[src/rtl/l2_refill_pkg.sv]
// Shared definitions for the L2 refill engines (icache now, dcache later).
package l2_refill_pkg;

  typedef enum logic [1:0] {
    ST_IDLE = 2'd0,
    ST_REQ  = 2'd1,
    ST_UPD  = 2'd2
  } refill_state_t;

  localparam int WORD_BYTES = 4;

  // Clears the byte-in-line offset bits so the result points at the first word of the line.
  function automatic logic [31:0] line_align(input logic [31:0] addr, input int idx_w);
    logic [31:0] mask;
    mask = (32'(WORD_BYTES) << idx_w) - 32'd1;
    return addr & ~mask;
  endfunction

endpackage

[src/rtl/l2_beat_timer.sv]
// Counts granted cycles within one L2 read beat. Losing the grant restarts the beat,
// so only an unbroken run of L2_RD_LAT granted cycles produces beat_done.
module l2_beat_timer #(
  parameter int L2_RD_LAT = 1
) (
  input  logic clk,
  input  logic rst_n,
  input  logic active,
  input  logic grant,
  output logic beat_done
);

  localparam int CNT_W = (L2_RD_LAT > 1) ? $clog2(L2_RD_LAT) : 1;
  localparam logic [CNT_W-1:0] LAST_CNT = CNT_W'(L2_RD_LAT - 1);

  logic [CNT_W-1:0] lat_cnt;

  assign beat_done = active && grant && (lat_cnt == LAST_CNT);

  // Advance on each granted cycle; any gap, an inactive engine or a finished beat restarts from zero.
  always_ff @(posedge clk or negedge rst_n) begin
    if (!rst_n) begin
      lat_cnt <= '0;
    end else if (!active || !grant || beat_done) begin
      lat_cnt <= '0;
    end else begin
      lat_cnt <= lat_cnt + CNT_W'(1);
    end
  end

endmodule

[src/rtl/icache_l2_refill_ctrl.sv]
// Icache miss-refill engine: fetches a whole line from L2 one word per beat, writes each
// word into the icache data array, then pulses upd_entry_icache to commit tag/valid.
// Read-only L2 master.
module icache_l2_refill_ctrl
  import l2_refill_pkg::*;
#(
  parameter int WORDS_PER_LINE = 4,
  parameter int L2_RD_LAT      = 1,
  localparam int IDX_W         = $clog2(WORDS_PER_LINE)
) (
  input  logic             clk,
  input  logic             rst_n,
  input  logic             miss_valid,
  input  logic [31:0]      miss_addr,
  input  logic             flush,
  output logic             busy,
  output logic             refill_done,
  output logic             l2_mem_en_icache,
  output logic             l2_mem_wr_en_icache,
  output logic [31:0]      l2_mem_access_addr_icache,
  output logic [31:0]      l2_mem_wr_data_icache,
  input  logic [31:0]      l2_mem_rd_data_icache,
  input  logic             rd_grant_icache_active,
  output logic             fill_wr_en,
  output logic [IDX_W-1:0] fill_word_idx,
  output logic [31:0]      fill_data,
  output logic [31:0]      fill_line_addr,
  output logic             upd_entry_icache
);

  localparam logic [1:0] S_IDLE = ST_IDLE;
  localparam logic [1:0] S_REQ  = ST_REQ;
  localparam logic [1:0] S_UPD  = ST_UPD;

  localparam logic [IDX_W-1:0] LAST_IDX = IDX_W'(WORDS_PER_LINE - 1);

  logic [1:0]       state;
  logic [1:0]       next_state;
  logic [IDX_W-1:0] word_idx;
  logic             in_req;
  logic             beat_done;
  logic             accept_miss;

  assign in_req      = (state == S_REQ);
  assign accept_miss = (state == S_IDLE) && miss_valid && !flush;

  l2_beat_timer #(
    .L2_RD_LAT (L2_RD_LAT)
  ) u_beat_timer (
    .clk       (clk),
    .rst_n     (rst_n),
    .active    (in_req && !flush),
    .grant     (rd_grant_icache_active),
    .beat_done (beat_done)
  );

  // Next-state selection; flush overrides everything and returns to IDLE.
  always_comb begin
    next_state = state;
    if (flush) begin
      next_state = S_IDLE;
    end else begin
      case (state)
        S_IDLE:  if (miss_valid) next_state = S_REQ;
        S_REQ:   if (beat_done && (word_idx == LAST_IDX)) next_state = S_UPD;
        S_UPD:   next_state = S_IDLE;
        default: next_state = S_IDLE;
      endcase
    end
  end

  // State register.
  always_ff @(posedge clk or negedge rst_n) begin
    if (!rst_n) begin
      state <= S_IDLE;
    end else begin
      state <= next_state;
    end
  end

  // Line address capture, word sequencing and the one-cycle fill write into the data array.
  always_ff @(posedge clk or negedge rst_n) begin
    if (!rst_n) begin
      word_idx       <= '0;
      fill_line_addr <= '0;
      fill_data      <= '0;
      fill_word_idx  <= '0;
      fill_wr_en     <= 1'b0;
    end else begin
      fill_wr_en <= beat_done;
      if (beat_done) begin
        fill_data     <= l2_mem_rd_data_icache;
        fill_word_idx <= word_idx;
        word_idx      <= word_idx + IDX_W'(1);
      end
      if (flush) begin
        word_idx <= '0;
      end else if (accept_miss) begin
        fill_line_addr <= line_align(miss_addr, IDX_W);
        word_idx       <= '0;
      end
    end
  end

  // Bus request and commit strobes decode straight from the state; a flush in UPD suppresses the commit.
  always_comb begin
    busy                      = (state != S_IDLE);
    l2_mem_en_icache          = in_req;
    l2_mem_access_addr_icache = in_req ? (fill_line_addr + 32'({word_idx, 2'b00})) : 32'd0;
    upd_entry_icache          = (state == S_UPD) && !flush;
    refill_done               = (state == S_UPD) && !flush;
    l2_mem_wr_en_icache       = 1'b0;
    l2_mem_wr_data_icache     = 32'd0;
  end

endmodule

[config.mk]
export PLATFORM = ihp-sg13g2
export DESIGN_NAME = icache_l2_refill_ctrl
export DESIGN_NICKNAME = d
export VERILOG_FILES = /design/src/rtl/l2_refill_pkg.sv /design/src/rtl/l2_beat_timer.sv /design/src/rtl/icache_l2_refill_ctrl.sv
export SDC_FILE = /design/constraint.sdc
export NUM_CORES = 1
export LEC_CHECK = 0
export BUFFER_PORTS_ARGS = -buffer_cell sg13g2_buf_1
export CAP_MARGIN = 10
export CORE_ASPECT_RATIO = 1.1
export CORE_MARGIN = 35
export CORE_UTILIZATION = 38
export CTS_BUF_LIST = sg13g2_buf_4
export DETAILED_ROUTE_END_ITERATION = 10
export PLACE_DENSITY = 0.72
export SKIP_CTS_REPAIR_TIMING = 1
export SLEW_MARGIN = 20
export SYNTH_ARGS = -nofsm -noshare
export SYNTH_HDL_FRONTEND = slang
export SYNTH_SLANG_ARGS = --single-unit
export TNS_END_PERCENT = 50
[constraint.sdc]
create_clock -name clk -period 1.8 [get_ports clk]
set_input_delay 0.54 -clock clk [delete_from_list [all_inputs] [get_ports clk]]
set_output_delay 0.54 -clock clk [all_outputs]
set_load 0.02 [all_outputs]
==> results.ini, run 1 <==
[outcome]
outcome = finished, violations left
violations = fanout limit

[synth]
synth_cell_types = 21
syn_area_per_cell_um2 = 23.0
ys_top_cells_by_count = dfrbpq_1 (67), mux2_1 (62), buf_1 (43)
ys_seq_area_share_pct = 61.6
netlist.area_leader.share_pct = 61.6
synth_cells = 232
ys_ff_latch = 67
yosysTopAreaCell = dfrbpq_1
synth_top_flop_cell = dfrbpq_1
synth_most_common_cell = dfrbpq_1
syn-cell-area_um2 = 5330
ys_warn_count = 1
ys_top_cells_by_area = dfrbpq_1 (62%), mux2_1 (21%), buf_1 (5.9%), and2_1 (5.3%), buf_8 (1.3%)

[worst_setup_path]
rr_worst_depth = 6
critical_path_class = reg2out
worstPathMaxFanout = 8
end_kind = output port
critPathArrivalTime_ns = 1.11
cp-start-kind = flop
required_ns = 1.26
reg2reg_slack_ns = 0.50

[clocking]
clk_path_buf_depth = 2
cts_tree = built
cts_root_buf = buf_4
h-tree-depth = 4
clk_pin_slew_ns = 0.05
clk_latency_ns = 0.28
cts_made_buffers = 17
cts.sinks = 67

[timing]
hold_viol = 0
timing.fmax_ghz = 0.606
clock_skew_ns = 0.0115
hold_ws_ns = 0.317
drv_slew = 0
slew_headroom_pct = 91.1
post-route-period-util_pct = 91.7
min_period_ns = 1.65
drv_fanout = 1
fin_setup_tns_ns = 0
rsz0062_at_grt = false
timing.final.ws_setup_ns = 0.150
finalSetupViolCount = 0
worst_pin_slew_ns = 0.224

[placed_design]
numPortBuffers = 161
finalWeightedCongestion = 0.594
pre_cts_ws_ns = 0.194
dp.cells = 407
dp_hpwl_um = 13400
place_area_um2 = 6580

[grt]
grt_max_degree = 17
grt_pass1_vias = 2386
overflow = 0
antenna_found_initial = 0
track_usage_pct = 5.78
grt_pass1_wl_um = 20900

[drt]
drcViolationCount = 0
vias_per_cell = 4.81
wl_per_cell_um = 35.3
num_vias = 2108
first_pass_iters = 4
drt_wl_total_um = 15500
drtIter0Drc = 69
ant_nets = 0

[power]
power-per-cell-area_nw_per_um2 = 606
p_total_mw = 4.22
p_leak_nw = 457
ir_drop_uv = 4790

[layout]
area_growth_pct = 30.6
nets = 496
instances_no_fill = 438
diodes = 0
fin_util_pct = 51.0
fin_area_um2 = 6960
fillers = 773
drive_gt1_share_pct = 10.0

[floorplan]
pin_count = 205
row_count = 32
die_h_um = 194
tap_cells = 0
design.core.area_um2 = 13600
fp.dieArea_um2 = 35500
dieWidth_um = 183
initial_core_util_pct = 39.0

[min_path]
hold_path.class = reg2reg
hold_depth = 1

[flow_run]
cap_violations = 0

==> registers in the layout, indices dropped and copies added (netlist names) <==
register,cells
fill_data,32
fill_line_addr,28
fill_word_idx,2
fill_wr_en,1
state,2
word_idx,2
==> kinds of logic after synthesis <==
family,count (synthesis),synth area share [%]
multiplexers,62,21.1
flip-flops,67,61.6
other,1,0.136
AO/OA/AOI/OAI,5,0.851
buffers and inverters,52,8.38
AND/OR/NAND/NOR,45,7.90
==> where the power goes <==
part	switching, mW	total (mW)	internal, mW
clock network	0.360	0.726	0.365
registers	0.124	2.57	2.45
logic	0.546	0.924	0.378
==> per-layer routing <==
| metal | GRT usage, % | up-vias | wire length [um] |
|---|---|---|---|
| Metal5 | 0 | - | 0 |
| Metal4 | 0 | 0 | 23 |
| Metal3 | 10.0 | 4 | 7280 |
| Metal2 | 13.4 | 954 | 8150 |
| Metal1 | - | 1150 | - |
==> cell usage in the layout, fill, tap and decap left out, drive strengths merged <==
cell type / Yosys / routed
mux2: 62 / 62
or3: 2 / 2
buf: 50 / 205
nand2b: 3 / 3
a21oi: 2 / 2
nor2: 2 / 2
nand3: 2 / 2
or2: 1 / 1
nand2: 2 / 2
nand3b: 1 / 1
and2: 31 / 31
tielo: 1 / 39
dfrbpq: 67 / 67
inv: 2 / 15
nor3: 1 / 1
o21ai: 3 / 3
==> path summary, 6_finish.rpt <==
kind                                            endpoint             start
min in group asynchronous             fill_line_addr[16]             rst_n
setup / recovery           l2_mem_access_addr_icache[15]          state[1]
max in group asynchronous                   fill_data[4]             rst_n
hold / removal                          fill_word_idx[0]  fill_word_idx[0]
setup reg to reg                           fill_data[19]          state[1]
hold reg to reg                         fill_word_idx[0]  fill_word_idx[0]
==> worst max-delay path, cell delays in order (launching register included) <==
cell,delay (ns)
dfrbpq_1,0.21
nand2b_2,0.14
inv_4,0.06
buf_4,0.11
buf_4,0.11
and2_1,0.09
buf_2,0.11
==> final cells by class <==
class,count,area [um2],area share [%]
Multi-Input combinational cell,112,1590,22.9
Timing Repair Buffer,188,1470,21.1
Tie cell,39,283,4.07
Clock inverter,13,70.8,1.02
Sequential cell,67,3280,47.2
Inverter,2,16.3,0.235
Clock buffer,17,247,3.55
Power figures use the tool's default switching activity.
==> inputs of run 2 (changes only) <==
--- a/config.mk
+++ b/config.mk
@@ -9,10 +9,10 @@
 export CAP_MARGIN = 10
 export CORE_ASPECT_RATIO = 1.1
 export CORE_MARGIN = 35
-export CORE_UTILIZATION = 38
+export CORE_UTILIZATION = 49
 export CTS_BUF_LIST = sg13g2_buf_4
 export DETAILED_ROUTE_END_ITERATION = 10
-export PLACE_DENSITY = 0.72
+export PLACE_DENSITY = 0.9
 export SKIP_CTS_REPAIR_TIMING = 1
 export SLEW_MARGIN = 20
 export SYNTH_ARGS = -nofsm -noshare
==> constraint.sdc (replaced) <==
create_clock -name clk -period 1.95 [get_ports clk]
set_input_delay 0.585 -clock clk [delete_from_list [all_inputs] [get_ports clk]]
set_output_delay 0.585 -clock clk [all_outputs]
set_load 0.02 [all_outputs]
==> run 2 against run 1 <==
Compared with the run above:
- the flow still finishes with violations (fanout limit)
- worst hold slack better by 0.0038 ns
- cell count is 0.23% higher
- sequential share of layout area grew 0.48 points
- sequential power is 8% lower
- clock skew is 0.0025 ns lower
- clock power down 7.0%
- via count up 2.9%
- flip-flop and latch count did not move
- global-route usage increased by 1.2 points
- combinational power fell by 7.7%
- power down 7.5%
==> results.ini, run 2 (synthesis gave the netlist of run 1 again) <==
[outcome]
outcome = finished, violations left
violations = fanout limit

[timing]
rsz0062_at_grt = false
post-route-period-util_pct = 93.1
drv_slew = 0  ; unchanged
hold_viol = 0  ; unchanged
clock_skew_ns = 0.00904  ; -0.00248 ns
slew_headroom_pct = 84.6  ; -6.5 points
fin_setup_tns_ns = 0  ; unchanged
worst_pin_slew_ns = 0.385  ; +0.162 ns
finalSetupViolCount = 0  ; unchanged
timing.fmax_ghz = 0.551
min_period_ns = 1.82
drv_fanout = 1  ; unchanged

[power]
ir_drop_uv = 3730  ; -22%
p_sw_mw = 0.972  ; -5.6%
combinationalPowerShare_pct = 21.9  ; about the same
p_int_mw = 2.93  ; -8.1%
p_sw_share_pct = 24.9  ; +0.52 points
p_seq_share_pct = 60.8  ; about the same
p_leak_nw = 267  ; -42%
clockPowerShare_pct = 17.3  ; about the same
p_total_mw = 3.90  ; -7.5%
power-per-cell-area_nw_per_um2 = 567  ; -6.6%

[floorplan]
tap_cells = 0  ; unchanged
fp.dieArea_um2 = 30400  ; -14%
die_h_um = 179  ; -7.6%
design.core.area_um2 = 10500  ; -23%
pin_count = 205  ; unchanged
dieWidth_um = 169  ; -7.4%
initial_core_util_pct = 50.7  ; +12 points
row_count = 28  ; -13%

[placed_design]
dp.cells = 409  ; +0.49%
dp_hpwl_um = 13900  ; +3.3%
finalWeightedCongestion = 0.592  ; -0.44%
numPortBuffers = 161  ; unchanged
place_area_um2 = 6560  ; -0.30%

[worst_setup_path]
worstPathMaxFanout = 8  ; unchanged
cp-start-kind = flop
critical_path_class = reg2out
worst_path_most_repeated_cell = buf_2
required_ns = 1.36  ; +0.10 ns
critPathArrivalTime_ns = 1.23  ; +0.12 ns
critPathBufInv = 4  ; unchanged
timing.rr.start = state[1]
critPathMaxStageDelay_ns = 0.21  ; about the same
rr_worst_depth = 4  ; -2
cp_slowest_cell = dfrbpq_1
reg2reg_slack_ns = 0.70  ; +0.20 ns
path_delay_family = buffers and inverters
end_kind = output port
r2r-end = fill_data[28]
crit_path_cell_trace = nand2b_2, inv_2, buf_2, buf_2, and2_1, buf_1

[grt]
grt_max_degree = 17  ; unchanged
grt_pass1_wl_um = 21300  ; +2.1%
track_usage_pct = 6.95  ; +1.2 points
overflow = 0  ; unchanged
antenna_found_initial = 0  ; unchanged
grt_pass1_vias = 2351  ; -1.5%

[drt]
first_pass_iters = 4  ; unchanged
vias_per_cell = 4.94  ; +2.7%
drt_wl_total_um = 16000  ; +3.4%
ant_nets = 0  ; unchanged
wl_per_cell_um = 36.4  ; +3.2%
drtIter0Drc = 82  ; +19%
drcViolationCount = 0  ; unchanged
num_vias = 2170  ; +2.9%

[layout]
diodes = 0  ; unchanged
multiInputGateArea_um2 = 1590  ; unchanged
area_growth_pct = 29.3
fillers = 504  ; -35%
final_cell_mix = buf_1 (179), dfrbpq_1 (67), mux2_1 (62)
largestRegisters = fill_data: 32 flops, fill_line_addr: 28 flops
largest-register = fill_data
final_common_cell = buf_1
fin_area_um2 = 6890  ; -1.0%
instances_no_fill = 439  ; +0.23%
nets = 497  ; +0.20%
register_area_um2 = 3280  ; unchanged
largest_reg_flops = 32  ; unchanged
drive_gt1_share_pct = 6.83  ; -3.2 points

[clocking]
h-tree-depth = 4  ; unchanged
cts.sinks = 67  ; unchanged
clk_latency_ns = 0.30  ; +0.02 ns
cts_made_buffers = 17  ; unchanged
clk_path_buf_depth = 2  ; unchanged
cts_tree = built
cts_root_buf = buf_4
clk_pin_slew_ns = 0.04  ; about the same

[min_path]
hold-path-endpoint = fill_data[9]
hold_depth = 1  ; unchanged
hold_path.class = reg2reg
hold_start = fill_data[9]

[flow_run]
cap_violations = 0  ; unchanged

==> run 2: power by group through the flow <==
stage          logic [mW]  clock network [mW]  registers [mW]
2_1_floorplan       0.330                   0            2.56
3_3_place_gp        0.849                   0            2.38
3_5_place_dp        0.866                   0            2.39
4_1_cts             0.870               0.691            2.38
5_1_grt             0.925               0.759            2.40
6_report            0.853               0.675            2.37
==> run 2: cell type report <==
cell class	instances	area share, %
sequential	67	47.7
inverter	2	0.184
timing repair buffer	189	20.3
clock inverter	13	1.03
clock buffer	17	3.58
tie	39	4.11
multi-input combinational	112	23.1
==> run 2: worst max-delay path by stage <==
stage	end	startpoint	depth (start not counted)	slack (ns)
after floorplan	upd_entry_icache	flush	3	0.45
after global placement	fill_data[13]	flush	5	0.29
after detailed placement	fill_data[20]	flush	5	0.24
after CTS	l2_mem_access_addr_icache[7]	state[1]	6	0.01
after global routing	l2_mem_access_addr_icache[7]	state[1]	6	0.001
final	l2_mem_access_addr_icache[7]	state[1]	6	0.13
==> run 2: layer usage <==
metal   global-route usage, %  wire (um)
Metal2                   16.8       8450
Metal3                   11.6       7450
Metal4                      0         80
Metal5                      0          0
==> run 2: through the flow <==
stage          hold WS (ns)  utilization, %  setup WS [ns]
2_1_floorplan         0.298               -          0.453
3_3_place_gp          0.307            62.4          0.293
3_5_place_dp          0.309            62.4          0.237
4_1_cts               0.323            65.4        0.00952
5_1_grt               0.330            65.5        0.00132
6_report              0.321            65.5          0.134
==> inputs of run 3 (changes only) <==
--- a/config.mk
+++ b/config.mk
@@ -9,10 +9,10 @@
 export CAP_MARGIN = 10
 export CORE_ASPECT_RATIO = 1.1
 export CORE_MARGIN = 35
-export CORE_UTILIZATION = 49
+export CORE_UTILIZATION = 45
 export CTS_BUF_LIST = sg13g2_buf_4
 export DETAILED_ROUTE_END_ITERATION = 10
-export PLACE_DENSITY = 0.9
+export PLACE_DENSITY = 0.83
 export SKIP_CTS_REPAIR_TIMING = 1
 export SLEW_MARGIN = 20
 export SYNTH_ARGS = -nofsm -noshare
==> run 3 against run 2 <==
Compared with the run above:
- the run still ends with fanout limit unresolved
- clock power fell by 2%
- sequential share of layout area fell by 0.13 points
- core utilization down 4.7 points
- sequential power about the same
- largest cell class unchanged
==> results.ini, run 3 (synthesis gave the netlist of run 1 again) <==
[drt]
num_vias = 2109  ; -2.8%
drcViolationCount = 0  ; unchanged
first_pass_iters = 4  ; unchanged
drtIter0Drc = 68  ; -17%
vias_per_cell = 4.80  ; -2.8%
wl_per_cell_um = 35.1  ; -3.4%
drt_wl_total_um = 15400  ; -3.4%
ant_nets = 0  ; unchanged

[floorplan]
dieWidth_um = 174  ; +2.6%
pin_count = 205  ; unchanged
die_h_um = 184  ; +2.7%
row_count = 29  ; +3.6%
fp.dieArea_um2 = 32000  ; +5.3%
initial_core_util_pct = 46.9  ; -3.8 points
tap_cells = 0  ; unchanged
design.core.area_um2 = 11400  ; +8.1%

[grt]
overflow = 0  ; unchanged
grt_pass1_vias = 2378  ; +1.1%
grt_use_metal2_pct = 15.8  ; -1.0 points
track_usage_pct = 6.41  ; -0.54 points
antenna_found_initial = 0  ; unchanged
grt_busiest_layer = Metal2
grt_max_degree = 17  ; unchanged
grt_pass1_wl_um = 20900  ; -2.0%
grtUsagemetal3_pct = 10.5  ; -1.1 points
grtUsagemetal4_pct = 0  ; unchanged

[clocking]
cts_tree = built
h-tree-depth = 4  ; unchanged
clk_path_buf_depth = 2  ; unchanged
cts_root_buf = buf_4
clk_pin_slew_ns = 0.04  ; about the same
cts.sinks = 67  ; unchanged
cts_made_buffers = 17  ; unchanged
clk_latency_ns = 0.28  ; -0.02 ns

[worst_setup_path]
reg2reg_slack_ns = 0.64  ; -0.06 ns
cp_slowest_cell = dfrbpq_1
startpoint = state[1]
cp-start-kind = flop
crit_path_cell_trace = nand2b_2, inv_2, buf_2, buf_1, and2_1, buf_1
critPathMaxStageDelay_ns = 0.21  ; about the same
timing.rr.start = state[1]
required_ns = 1.36  ; about the same
worstPathMaxFanout = 8  ; unchanged
r2r-end = fill_data[18]
end_kind = output port
critPathArrivalTime_ns = 1.20  ; -0.03 ns
critical_path_class = reg2out
worst_path_most_repeated_cell = buf_1
crit_end = l2_mem_access_addr_icache[20]
rr_worst_depth = 5  ; +1

[power]
combinationalPowerShare_pct = 21.7  ; -0.2 points
p_sw_mw = 0.946  ; -2.7%
ir_drop_uv = 5560  ; +49%
clockPowerShare_pct = 17.1  ; -0.2 points
power-per-cell-area_nw_per_um2 = 561  ; -0.90%
p_leak_nw = 323  ; +21%
p_sw_share_pct = 24.4  ; -0.51 points
p_int_mw = 2.93  ; about the same
p_seq_share_pct = 61.2  ; +0.4 points

[timing]
rsz0062_at_grt = false
hold_viol = 0  ; unchanged
finalSetupViolCount = 0  ; unchanged
drv_fanout = 1  ; unchanged
worst_pin_slew_ns = 0.337  ; -0.0486 ns
slew_headroom_pct = 86.6  ; +1.9 points
timing.final.ws_setup_ns = 0.161  ; +0.0267 ns
hold_ws_ns = 0.316  ; -0.00532 ns
drv_slew = 0  ; unchanged
min_period_ns = 1.79  ; -0.0267 ns
timing.fmax_ghz = 0.559  ; +1.5%
post-route-period-util_pct = 91.8  ; -1.4 points
clock_skew_ns = 0.00500  ; -0.00404 ns

[placed_design]
dp_hpwl_um = 13500  ; -2.3%
finalWeightedCongestion = 0.599  ; +1.3%
numPortBuffers = 161  ; unchanged
pre_cts_ws_ns = 0.265  ; +0.0286 ns

[layout]
largest-register = fill_data
nets = 497  ; unchanged
diodes = 0  ; unchanged
largest_reg_flops = 32  ; unchanged
drive_gt1_share_pct = 6.15  ; -0.68 points
fillers = 563  ; +12%
final_common_cell = buf_1
final_cell_mix = buf_1 (182), dfrbpq_1 (67), mux2_1 (62)
area_growth_pct = 29.6
largestRegisters = fill_data: 32 flops, fill_line_addr: 28 flops

[min_path]
hold_path.class = reg2reg

[outcome]
violations = fanout limit
outcome = finished, violations left

[flow_run]
cap_violations = 0  ; unchanged

==> run 3: changes by cell type in the layout (fill, tap and decap cells not counted) <==
cell   previous run  this run
buf_1           179       182
buf_2             8         4
buf_4            19        18
buf_8             0         2
==> run 3: how the worst min path moves through the flow <==
stage / from / to / depth (start not counted) / slack, ns
2_1_floorplan: word_idx[1] / state[1] / 2 / 0.30
3_3_place_gp: fill_data[31] / fill_data[31] / 1 / 0.31
3_5_place_dp: fill_data[28] / fill_data[28] / 1 / 0.31
4_1_cts: fill_data[12] / fill_data[12] / 1 / 0.32
5_1_grt: fill_data[12] / fill_data[12] / 1 / 0.33
6_report: fill_data[11] / fill_data[11] / 1 / 0.32
==> run 3: stage by stage <==
stage,area (um2),power (mW),setup TNS (ns),util (%),cells
floorplan,5600,2.89,0,-,270
global placement,6580,3.23,0,57.9,408
detailed placement,6580,3.25,0,57.9,408
CTS,6890,3.92,-0.217,60.7,438
global route,6910,4.06,0,60.8,439
finish,6910,3.88,0,60.8,439
==> run 3: layout make-up <==
class | count | area, um2 | share of cell area, %
Sequential cell | 67 | 3280 | 47.5
Multi-Input combinational cell | 112 | 1590 | 23.0
Timing Repair Buffer | 189 | 1420 | 20.5
Tie cell | 39 | 283 | 4.10
Clock buffer | 17 | 247 | 3.57
Clock inverter | 13 | 70.8 | 1.02
Inverter | 2 | 12.7 | 0.184
==> run 3: worst max-delay path: cells and delay by family (launching register included) <==
family,cells,cell delay [ns]
buffers and inverters,4,0.47
and+or+nand+nor,2,0.24
DFF,1,0.21
==> run 3: routing by layer <==
layer	wire [um]	part of all wire [%]
Metal4	60	0.39
Metal5	0	0
Metal2	8500	55
Metal3	6870	45
==> run 3: power groups by stage <==
stage | logic [mW] | registers (mW) | clock network (mW)
global placement | 0.843 | 2.39 | 0
global route | 0.914 | 2.40 | 0.739
detailed placement | 0.855 | 2.40 | 0
CTS | 0.858 | 2.38 | 0.680
finish | 0.841 | 2.37 | 0.663
floorplan | 0.330 | 2.56 | 0
